--- src/rtl/uart_tx.sv ---
// UART transmitter: start bit, 8 data bits LSB first, optional odd parity, one stop bit.
// Optional parity bit is generated when the macro TX_PARITY_EN is defined (8O1), otherwise 8N1.
module uart_tx #(
    parameter int CLK_FREQ  = 100_000_000,
    parameter int BAUD_RATE = 19_200
) (
    input  logic       clk,
    input  logic       reset,
    input  logic       send,
    input  logic [7:0] din,
    output logic       tx_out,
    output logic       busy
);
    localparam int BAUD_DIV = CLK_FREQ / BAUD_RATE;
    localparam int CW       = (BAUD_DIV > 1) ? $clog2(BAUD_DIV) : 1;
    localparam logic [CW-1:0] LAST = CW'(BAUD_DIV - 1);

    localparam logic [2:0] S_IDLE  = 3'd0;
    localparam logic [2:0] S_START = 3'd1;
    localparam logic [2:0] S_DATA  = 3'd2;
    localparam logic [2:0] S_STOP  = 3'd3;
    localparam logic [2:0] S_WAIT  = 3'd4;
`ifdef TX_PARITY_EN
    localparam logic [2:0] S_PARITY = 3'd5;
`endif

    logic [2:0]    state;
    logic [CW-1:0] baud_cnt;
    logic [2:0]    bit_cnt;
    logic [7:0]    data;
    logic          timed;
    logic          bit_done;

    always_comb begin
        timed = (state == S_START) || (state == S_DATA) || (state == S_STOP);
`ifdef TX_PARITY_EN
        if (state == S_PARITY) timed = 1'b1;
`endif
        bit_done = timed && (baud_cnt == LAST);
    end

    always_ff @(posedge clk) begin
        if (!reset) begin
            state    <= S_IDLE;
            tx_out   <= 1'b1;
            busy     <= 1'b0;
            baud_cnt <= '0;
            bit_cnt  <= '0;
            data     <= '0;
        end else begin
            // Every state change coincides with bit_done or an untimed state, so this also clears on transitions.
            baud_cnt <= (timed && !bit_done) ? baud_cnt + 1'b1 : '0;
            case (state)
                S_IDLE: begin
                    tx_out <= 1'b1;
                    busy   <= 1'b0;
                    if (send) begin
                        state  <= S_START;
                        data   <= din;
                        tx_out <= 1'b0;
                        busy   <= 1'b1;
                    end
                end
                S_START: begin
                    if (bit_done) begin
                        state   <= S_DATA;
                        tx_out  <= data[0];
                        bit_cnt <= '0;
                    end
                end
                S_DATA: begin
                    if (bit_done) begin
                        if (bit_cnt != 3'd7) begin
                            bit_cnt <= bit_cnt + 3'd1;
                            tx_out  <= data[bit_cnt + 3'd1];
                        end else begin
`ifdef TX_PARITY_EN
                            state  <= S_PARITY;
                            tx_out <= ~(^data);
`else
                            state  <= S_STOP;
                            tx_out <= 1'b1;
`endif
                        end
                    end
                end
`ifdef TX_PARITY_EN
                S_PARITY: begin
                    if (bit_done) begin
                        state  <= S_STOP;
                        tx_out <= 1'b1;
                    end
                end
`endif
                S_STOP: begin
                    tx_out <= 1'b1;
                    if (bit_done) begin
                        state <= S_WAIT;
                        busy  <= 1'b0;
                    end
                end
                S_WAIT: begin
                    // A send still held high from the last frame must not retrigger.
                    tx_out <= 1'b1;
                    busy   <= 1'b0;
                    if (!send) state <= S_IDLE;
                end
                default: begin
                    state    <= S_IDLE;
                    tx_out   <= 1'b1;
                    busy     <= 1'b0;
                    baud_cnt <= '0;
                    bit_cnt  <= '0;
                end
            endcase
        end
    end
endmodule

--- config.mk ---
export PLATFORM = asap7
export DESIGN_NAME = uart_tx
export DESIGN_NICKNAME = d
export VERILOG_FILES = /design/src/rtl/uart_tx.sv
export SDC_FILE = /design/constraint.sdc
export NUM_CORES = 1
export LEC_CHECK = 0
export BUFFER_PORTS_ARGS = -buffer_cell BUFx4_ASAP7_75t_R
export CORE_ASPECT_RATIO = 0.9
export CORE_UTILIZATION = 25
export CORNER = BC
export DETAILED_ROUTE_END_ITERATION = 12
export PLACE_DENSITY = 0.51
export SYNTH_ARGS = -nofsm -noshare
export SYNTH_HDL_FRONTEND = slang
export SYNTH_SLANG_ARGS = --single-unit
--- constraint.sdc ---
# times in ps, capacitances in fF
create_clock -name clk -period 280 [get_ports clk]
set_input_delay 14 -clock clk [delete_from_list [all_inputs] [get_ports clk]]
set_output_delay 14 -clock clk [all_outputs]
set_load 10 [all_outputs]
==> key figures, run 1 <==
Setup path
  – R2R cell count: 5
  – Critical path data required time: 312 ps
  – Worst path arrival time: about 250 ps
  – CP max FO: 6
  – Type of the worst setup path: reg -> reg
  – R2R Setup Slk: roughly 66 ps
  – Slowest CP cell: DFFHQNx1
  – Worst Setup Start Kind: flip-flop
  – Max incr delay on CP: 49 ps
  – RR Startpoint: baud_cnt[3]
  – Worst Setup End Kind: flip-flop
  – Worst r2r dst: baud_cnt[12]
  – CP Cell Sequence: OR5x2, OR4x2, OR5x1, XNOR2x1, AND2x4

Clock tree
  – Post-cts sizing count: 0
  – Hold Buf Count CTS: 8
  – Worst-Skew Late Latency: roughly 38 ps
  – Clk slew on worst S/H paths: approximately 24 ps
  – CTS Sinks: 29
  – CTS buffer count: 5
  – Clk Tree Root Cell: BUFx2
  – H-tree levels: 2
  – Setup bufs post-CTS: 0
  – Clk buf depth: 2
  – Clock tree from TritonCTS: done

Global routing
  – Remaining global-route overflow: 0
  – Largest net degree at the start of global routing: 22
  – Vias in the first global route: about 1.5k
  – First-pass GRT wire length: roughly 640 um
  – Overall global routing resource usage: 0.0360

Synthesis
  – Mapped cell area: about 23 sq um
  – Synth warn: 1
  – Syn nets: about 200
  – Seq/Total Area, Yosys: 0.361
  – Syn Inst Count: 184
  – Register bit total from synthesis: 29
  – Synth top area cells: DFFHQNx1, NAND2x1, OA211x2
  – Yosys cell types: 34
  – Top-area cell type share of the netlist area: 0.361
  – Avg Inst Size Synth: about 0.13 sq um
  – Largest area contributor in the netlist: DFFHQNx1

Layout
  – Commonest non-fill, non-tap cells in the layout: DFFHQNx1, INVx1, NAND2x1, OA211x2, AND3x1
  – Layout Nets: ~210
  – Sequential cell area: around 8.5 sq um
  – Layout area overhead: 17.8%
  – Area of the multi-input gates: approximately 13 sq um
  – Design area: between 20 and 30 sq um
  – Fillers: ~420
  – Ant diodes: 0
  – Share of cells above drive strength 1: 0.402
  – Final Util: 0.305
  – Most common cell after layout, fill and taps aside: DFFHQNx1

Route
  – Post-route ant nets: 0
  – Pre-antenna DRT Iters: 4
  – First DRT Iteration DRCs: 57
  – Vias per cell: 6.01
  – # DRC: 0
  – Via count: between 1.5k and 2k
  – DR WL/cell: 1.44 um
  – WL final: just under 400 um

Timing
  – Slew @ Worst Pin: 97.1 ps
  – Slew Limit Fails: 0
  – Final hold viol count: 0
  – Clk_skew: 4.05 ps
  – Endpoints failing setup: 0
  – Hold slack: 6.21 ps
  – Fin crit period: roughly 210 ps
  – Setup TNS: 0 ps
  – Max Clock Freq: between 4 and 5 GHz
  – Max_slew headroom: 0.696
  – PnR worst setup slack: 65.9 ps
  – Fin crit share: 0.765
  – RSZ-0062 raised after global routing: false

Floorplan
  – Rows: 33
  – Core Area: about 90 sq um
  – Chip height: ~11 um
  – Die footprint: 136 sq um
  – # IOs: 13
  – Starting Density: 0.259
  – Chip Width: about 12 um

Placement
  – Port bufs: 12
  – Place WS: ~63 ps
  – Dpl hpwl: ~280 um
  – Area after DPL: ~26 sq um
  – GP Congestion: around 0.53

Run status
  – Outcome: finished clean

Worst hold path
  – Worst hold path startpoint: reset
  – Worst Hold Depth: 2
  – Endpoint with the worst hold slack: state[2]
  – Hold crit path type: in -> reg

Pwr
  – Static leakage: roughly 0.017 uW
  – PD cells: 14000 nW/um^2
  – VDD IR max: about 3.8 mV

Flow run
  – Number of max-cap violations: 0
==> worst max path at each step <==
stage / end / slack, ps / from
final: baud_cnt[12] / 66 / baud_cnt[3]
after global routing: baud_cnt[12] / 61 / baud_cnt[3]
after CTS: baud_cnt[12] / 66 / baud_cnt[3]
after detailed placement: baud_cnt[12] / 63 / baud_cnt[3]
after global placement: baud_cnt[12] / 64 / baud_cnt[3]
after floorplan: baud_cnt[12] / 69 / baud_cnt[3]
==> area by class of cell <==
class,instances,share of cell area
well taps,66,0.0698
flip-flops and latches,29,0.307
multi-input cells,122,0.478
clock inverters,1,0.00264
clock buffers,7,0.0333
inverters,22,0.0349
repair buffers,23,0.0751
==> worst max-delay path, delay by kind of cell, from the launching register on <==
| kind | cells | cell delay, ps |
|---|---|---|
| flops | 1 | 49 |
| simple gates | 4 | 146 |
| xor+xnor | 1 | 12 |
==> synthesized netlist by cell type (all sizes together) <==
cell / instances
XNOR2: 2
AOI211: 1
AO211: 1
NAND2: 22
OAI21: 4
AND5: 2
AO21: 4
OR4: 3
DFFHQN: 29
AND2: 11
OR5: 4
OA31: 3
AND4: 7
BUF: 11
XOR2: 3
OR2: 2
NOR2: 2
INV: 22
NOR3: 1
OA21: 8
OA211: 16
NAND3: 1
AO32: 1
AND3: 15
OR3: 7
AOI21: 2
==> per-layer routing <==
metal  up-vias  part of all wire  GRT usage  wire length, um
M5           0             0.041     0.0163               16
M6           0                 0          0                0
M7           -                 0          0                0
M2         862              0.46     0.0871              180
M1         680                 -          -                -
M3          65              0.44     0.0622              170
M4          15             0.054     0.0117               21
==> metrics by stage <==
| stage | total power (uW) | cells |
|---|---|---|
| after floorplan | 235 | 184 |
| after global placement | 246 | 254 |
| after detailed placement | 246 | 254 |
| after CTS | 388 | 270 |
| after global routing | 396 | 270 |
| final | 385 | 270 |
==> state kept, by name (all words and copies together), names as in the netlist <==
signal    flops
bit_cnt       3
state         3
tx_out        1
baud_cnt     13
data          8
busy          1
==> logic make-up after synthesis <==
family	after synthesis	share of synthesized area
AOI/OAI and AO/OA	40	0.210
DFF	29	0.361
buffers and inverters	33	0.0760
and+or+nand+nor	77	0.318
xor gates and xnor gates	5	0.0349
==> power breakdown <==
| part | internal [uW] | switching (uW) | leakage [uW] | total, uW |
|---|---|---|---|---|
| clock | 81.7 | 61.2 | 0.000810 | 143 |
| sequential | 166 | 5.77 | 0.00471 | 172 |
| combinational | 36.2 | 34.5 | 0.0119 | 70.8 |
Power figures use the tool's default switching activity.
==> run 2: changes to the inputs <==
==> constraint.sdc (replaced) <==
# times in ps, capacitances in fF
create_clock -name clk -period 202 [get_ports clk]
set_input_delay 10.1 -clock clk [delete_from_list [all_inputs] [get_ports clk]]
set_output_delay 10.1 -clock clk [all_outputs]
set_load 10 [all_outputs]
==> run 2 against run 1 <==
Net effect:
- global-route usage increased by 0.30 points
- critical path depth unchanged
- power increased by 26%
- die area unchanged
- final cell count increased by 5.9%
- sequential share of layout area decreased by 1.2 points
- flip-flop and latch count unchanged
- routed wire length increased by 7.7%
- worst hold slack got worse by 4.3 ps
- combinational power increased by 43%
- register-to-register slack got worse by 58 ps
- core utilization increased by 1.3 points
- critical path type unchanged
==> key figures, run 2 (synthesis results as in run 1) <==
Run status
  – Outcome: finished clean

Floorplan
  – Core Area: 90.5 sq um (unchanged)
  – Rows: 33 (unchanged)
  – Die footprint: 136 sq um (unchanged)
  – # IOs: 13 (unchanged)
  – Chip height: 11.2 um (unchanged)
  – Chip Width: 12.2 um (unchanged)
  – Starting Density: 0.259 (unchanged)

Clock tree
  – CTS buffer count: 5 (unchanged)
  – Clk buf depth: 2 (unchanged)
  – Clk Tree Root Cell: BUFx2
  – Worst-Skew Late Latency: 37 ps (about the same)
  – CTS Sinks: 29 (unchanged)
  – Clock tree from TritonCTS: done
  – Clk slew on worst S/H paths: 22 ps (-2 ps)
  – H-tree levels: 2 (unchanged)
  – Setup bufs post-CTS: 0 (unchanged)

Global routing
  – Vias in the first global route: 1536 (+1.4%)
  – Remaining global-route overflow: 0 (unchanged)
  – Overall global routing resource usage: 0.0391 (+0.00302)
  – First-pass GRT wire length: 692 um (+7.5%)
  – Largest net degree at the start of global routing: 22 (unchanged)

Layout
  – Share of cells above drive strength 1: 0.445 (+0.0435)
  – Most common cell after layout, fill and taps aside: DFFHQNx1
  – Fillers: 466 (+12%)
  – Layout Nets: 231 (+7.9%)
  – Largest register FFs: 13 (unchanged)
  – Commonest non-fill, non-tap cells in the layout: DFFHQNx1, INVx1, NAND2x1, BUFx3, OA211x2
  – Layout area overhead: 22.8%
  – Top reg by flops: baud_cnt
  – Ant diodes: 0 (unchanged)
  – Largest registers: baud_cnt x13, data x8
  – Fin cells: 286 (+5.9%)

Placement
  – Dpl cells: 271 (+6.7%)
  – Port bufs: 12 (unchanged)
  – Place WS: 5.51 ps (-57.6 ps)
  – GP Congestion: 0.563 (+6.0%)
  – Dpl hpwl: 310 um (+11%)

Pwr
  – Final Power: 486 uW (+26%)
  – VDD IR max: 6.03 mV (+58%)
  – Static leakage: 0.0196 uW (+13%)
  – PD cells: 16900 nW/um^2 (+21%)

Setup path
  – R2R Setup Slk: 8 ps (-58 ps)
  – Worst Setup Start Kind: flip-flop
  – Worst r2r dst: baud_cnt[11]
  – CP Cell Sequence: OR3x1, OR2x2, OR3x1, AND4x1, AND3x1
  – CP max FO: 13 (+7)
  – RR Startpoint: baud_cnt[2]
  – R2R cell count: 5 (unchanged)
  – Worst Setup End Kind: flip-flop
  – Worst path arrival time: 223 ps (-24 ps)
  – Max incr delay on CP: 50 ps (about the same)
  – Type of the worst setup path: reg -> reg
  – Critical path data required time: 231 ps (-82 ps)
  – Slowest CP cell: AND4x1
  – CP dominant cell by count: OR3x1

Timing
  – Fin crit share: 0.961 (+0.196)
  – Slew @ Worst Pin: 71.7 ps (-25.4 ps)
  – Clk_skew: 3.03 ps (-1.01 ps)
  – Setup TNS: 0 ps (unchanged)
  – Slew Limit Fails: 0 (unchanged)
  – PnR worst setup slack: 7.95 ps (-57.9 ps)
  – Fin crit period: 194 ps (-20.1 ps)
  – RSZ-0062 raised after global routing: false
  – Max Clock Freq: 5.15 GHz (+10%)
  – Max_slew headroom: 0.776 (+0.0794)
  – Final hold viol count: 0 (unchanged)
  – Endpoints failing setup: 0 (unchanged)

Flow run
  – Number of max-cap violations: 0 (unchanged)

Worst hold path
  – Hold crit path type: in -> reg
  – Worst hold path startpoint: reset
  – Endpoint with the worst hold slack: state[2]
  – Worst Hold Depth: 2 (unchanged)

Route
  – First DRT Iteration DRCs: 37 (-35%)
  – Post-route ant nets: 0 (unchanged)
  – Via count: 1676 (+3.3%)
  – DR WL/cell: 1.47 um (+1.7%)
  – Vias per cell: 5.86 (-2.5%)
  – # DRC: 0 (unchanged)
  – WL final: 419 um (+7.7%)
  – Pre-antenna DRT Iters: 4 (unchanged)
[run 2: where the power goes]
group / switching [uW] / internal [uW]
Combinational: 49.4 / 51.7
Clock: 78.5 / 69.2
Sequential: 7.32 / 230
Total: 135 / 351
[run 2: area by class of cell]
cell class | instances | area (sq um) | share of cell area
well taps | 66 | 1.92 | 0.0670
inverters | 22 | 0.962 | 0.0335
flip-flops and latches | 29 | 8.46 | 0.294
clock buffers | 6 | 0.598 | 0.0208
clock inverters | 1 | 0.0729 | 0.00254
multi-input cells | 122 | 13.2 | 0.458
repair buffers | 40 | 3.56 | 0.124
[run 2: metal layers]
metal,GRT usage,wire length [um]
M7,0,0
M6,0,0
M5,0.0129,8
M4,0.0140,29
M3,0.0636,167
M2,0.102,214
[run 2: what timing repair did]
action	CTS	global route
endpoints found under the setup margin	0	0
resized for setup	0	0
endpoints found under the hold margin	8	0
hold buffers	8	0
[run 2: worst max-delay path by stage]
stage,start,end,cells past startpoint
CTS,baud_cnt[2],baud_cnt[11],5
global placement,baud_cnt[2],baud_cnt[10],5
floorplan,baud_cnt[0],baud_cnt[10],5
detailed placement,baud_cnt[2],baud_cnt[12],5
global route,baud_cnt[2],baud_cnt[11],5
finish,baud_cnt[2],baud_cnt[11],5
[run 2: through the flow]
stage / instance area, sq um / utilization / hold slack, ps
6_report: 28.7 / 0.318 / 1.92
5_1_grt: 28.7 / 0.318 / 2.23
4_1_cts: 28.7 / 0.318 / 1.09
3_5_place_dp: 27.5 / 0.304 / 38.0
3_3_place_gp: 27.5 / 0.304 / 38.0
2_1_floorplan: 23.4 / - / 21.2
[run 2: worst max-delay path: cells and delay by family (launching register included)]
family        cells  cell delay [ps]
flops             1               46
simple gates      5              137
==> run 3: changes to the inputs <==
--- a/config.mk
+++ b/config.mk
@@ -10,6 +10,7 @@
 export CORE_UTILIZATION = 25
 export CORNER = BC
 export DETAILED_ROUTE_END_ITERATION = 12
+export HOLD_SLACK_MARGIN = 15.0
 export PLACE_DENSITY = 0.51
 export SYNTH_ARGS = -nofsm -noshare
 export SYNTH_HDL_FRONTEND = slang
==> constraint.sdc (replaced) <==
# times in ps, capacitances in fF
create_clock -name clk -period 202 [get_ports clk]
set_input_delay 20.2 -clock clk [delete_from_list [all_inputs] [get_ports clk]]
set_output_delay 20.2 -clock clk [all_outputs]
set_load 10 [all_outputs]
==> run 3 against run 2 <==
Net effect:
- sequential share of layout area shrank 0.074 points
- first-iteration DRC count shrank 2.7%
- count of clock-buffer cells in the layout stayed put
- core utilization up 0.081 points
- maximum frequency barely moved
- combinational power about the same
- clock skew rose by 0.23 ps
- power grew 0.16%
- critical path type unchanged
- critical endpoint unchanged
==> key figures, run 3 (synthesis results as in run 1) <==
Placement
  – GP Congestion: 0.563 (unchanged)
  – Dpl hpwl: 310 um (unchanged)
  – Place WS: 5.51 ps (unchanged)
  – Dpl cells: 271 (unchanged)
  – Port bufs: 12 (unchanged)

Timing
  – Hold slack: 17.5 ps (+15.6 ps)
  – Max_slew headroom: 0.776 (about the same)
  – Max Clock Freq: 5.15 GHz (about the same)
  – Final hold viol count: 0 (unchanged)
  – RSZ-0062 raised after global routing: false
  – Fin crit period: 194 ps (+0.0529 ps)
  – Fin crit share: 0.961 (about the same)
  – Endpoints failing setup: 0 (unchanged)
  – Slew Limit Fails: 0 (unchanged)
  – Slew @ Worst Pin: 71.7 ps (+0.0154 ps)
  – PnR worst setup slack: 7.90 ps (-0.0529 ps)
  – Clk_skew: 3.26 ps (+0.232 ps)

Layout
  – Share of cells above drive strength 1: 0.448 (+0.00251)
  – Ant diodes: 0 (unchanged)
  – Top reg by flops: baud_cnt
  – Layout area overhead: 23.1%
  – Commonest non-fill, non-tap cells in the layout: DFFHQNx1, INVx1, NAND2x1, BUFx3, OA211x2
  – Largest register FFs: 13 (unchanged)
  – Most common cell after layout, fill and taps aside: DFFHQNx1
  – Largest registers: baud_cnt x13, data x8
  – Layout Nets: 232 (+0.43%)
  – Fin cells: 287 (+0.35%)

Setup path
  – Slowest CP cell: AND4x1
  – Worst Setup Start Kind: flip-flop
  – CP dominant cell by count: OR3x1
  – CP bufs+invs: 0 (unchanged)
  – R2R cell count: 5 (unchanged)
  – CP Cell Sequence: OR3x1, OR2x2, OR3x1, AND4x1, AND3x1
  – Critical path data required time: 231 ps (about the same)
  – Type of the worst setup path: reg -> reg
  – Worst Setup End Kind: flip-flop
  – Worst path arrival time: 223 ps (about the same)
  – Levels on crit path: 5 (unchanged)
  – Max incr delay on CP: 50 ps (about the same)
  – CP max FO: 13 (unchanged)
  – Delay-heaviest family, CP: simple AND/OR/NAND/NOR gates

Route
  – Vias per cell: 5.84 (-0.41%)
  – WL M3: 167 um (unchanged)
  – Pre-antenna DRT Iters: 3 (-1)
  – M2 wire length: 219 um (+2.3%)
  – # DRC: 0 (unchanged)
  – DR WL/cell: 1.47 um (+0.13%)
  – Post-route ant nets: 0 (unchanged)
  – First DRT Iteration DRCs: 36 (-2.7%)
  – WL final: 421 um (+0.48%)
  – M4 WL: 26 um (-10%)
  – Via count: 1675 (-0.060%)

Clock tree
  – Post-cts sizing count: 0 (unchanged)
  – Clock tree from TritonCTS: done
  – Clk Tree Root Cell: BUFx2
  – Worst-Skew Late Latency: 37 ps (about the same)
  – Setup bufs post-CTS: 0 (unchanged)
  – CTS Sinks: 29 (unchanged)
  – H-tree levels: 2 (unchanged)
  – Clk slew on worst S/H paths: 22 ps (about the same)
  – Hold Buf Count CTS: 9 (+1)
  – CTS buffer count: 5 (unchanged)
  – Clk buf depth: 2 (unchanged)

Floorplan
  – Core Area: 90.5 sq um (unchanged)
  – Rows: 33 (unchanged)
  – Chip Width: 12.2 um (unchanged)
  – Starting Density: 0.259 (unchanged)
  – Chip height: 11.2 um (unchanged)
  – Die footprint: 136 sq um (unchanged)
  – # IOs: 13 (unchanged)

Global routing
  – Remaining global-route overflow: 0 (unchanged)
  – Vias in the first global route: 1541 (+0.33%)
  – First-pass GRT wire length: 695 um (+0.43%)
  – Largest net degree at the start of global routing: 22 (unchanged)
  – Overall global routing resource usage: 0.0392 (+0.000103)

Pwr
  – PD cells: 16900 nW/um^2 (about the same)
  – VDD IR max: 6.04 mV (about the same)
  – Static leakage: 0.0197 uW (+0.22%)

Flow run
  – Number of max-cap violations: 0 (unchanged)

Worst hold path
  – Worst Hold Depth: 3 (+1)
  – Hold crit path type: in -> reg

Run status
  – Outcome: finished clean
[run 3: changes by cell type in the layout (fill, tap and decap cells not counted), sizes merged]
cell and delta:
BUF +1
[run 3: final timing paths]
kind,slack [ps],from,to
worst max-delay path,8,baud_cnt[2],baud_cnt[11]
worst min-delay path,17,din[6],data[6]
worst max register to register,8,baud_cnt[2],baud_cnt[11]
worst min register to register,48,baud_cnt[2],baud_cnt[2]
[run 3: worst register-to-register path, stage delays in order (launching register included)]
cell,delay [ps]
DFFHQNx1,46
OR3x1,23
OR2x2,22
OR3x1,15
AND4x1,51
AND3x1,29
[run 3: cell type report]
cell class | instances | area (sq um)
Clock inverter | 1 | 0.0729
Inverter | 22 | 0.962
Multi-Input combinational cell | 122 | 13.2
Fill cell | 465 | 61.6
Sequential cell | 29 | 8.46
Clock buffer | 6 | 0.598
Tap cell | 66 | 1.92
Timing Repair Buffer | 41 | 3.63
[run 3: layer usage]
metal | GRT usage | share of wire | vias to the layer above
M1 | - | - | 715
M2 | 0.102 | 0.52 | 899
M3 | 0.0640 | 0.40 | 53
M4 | 0.0137 | 0.062 | 8
M5 | 0.0129 | 0.019 | 0
M6 | 0 | 0 | 0
M7 | 0 | 0 | -
[run 3: per-stage QoR]
stage               power [uW]   util  TNS (ps)  instance area, sq um
floorplan                  326      -     -10.7                  23.4
global placement           344  0.304         0                  27.5
detailed placement         344  0.304         0                  27.5
CTS                        490  0.319         0                  28.8
global route               501  0.319         0                  28.8
finish                     487  0.319         0                  28.8
[run 3: report_power, final]
group	total [uW]	internal, uW	leakage (uW)	switching (uW)
combinational	101	52.0	0.0145	49.4
sequential	237	230	0.00471	7.34
clock	148	69.2	0.000495	79.0
total	487	351	0.0197	136
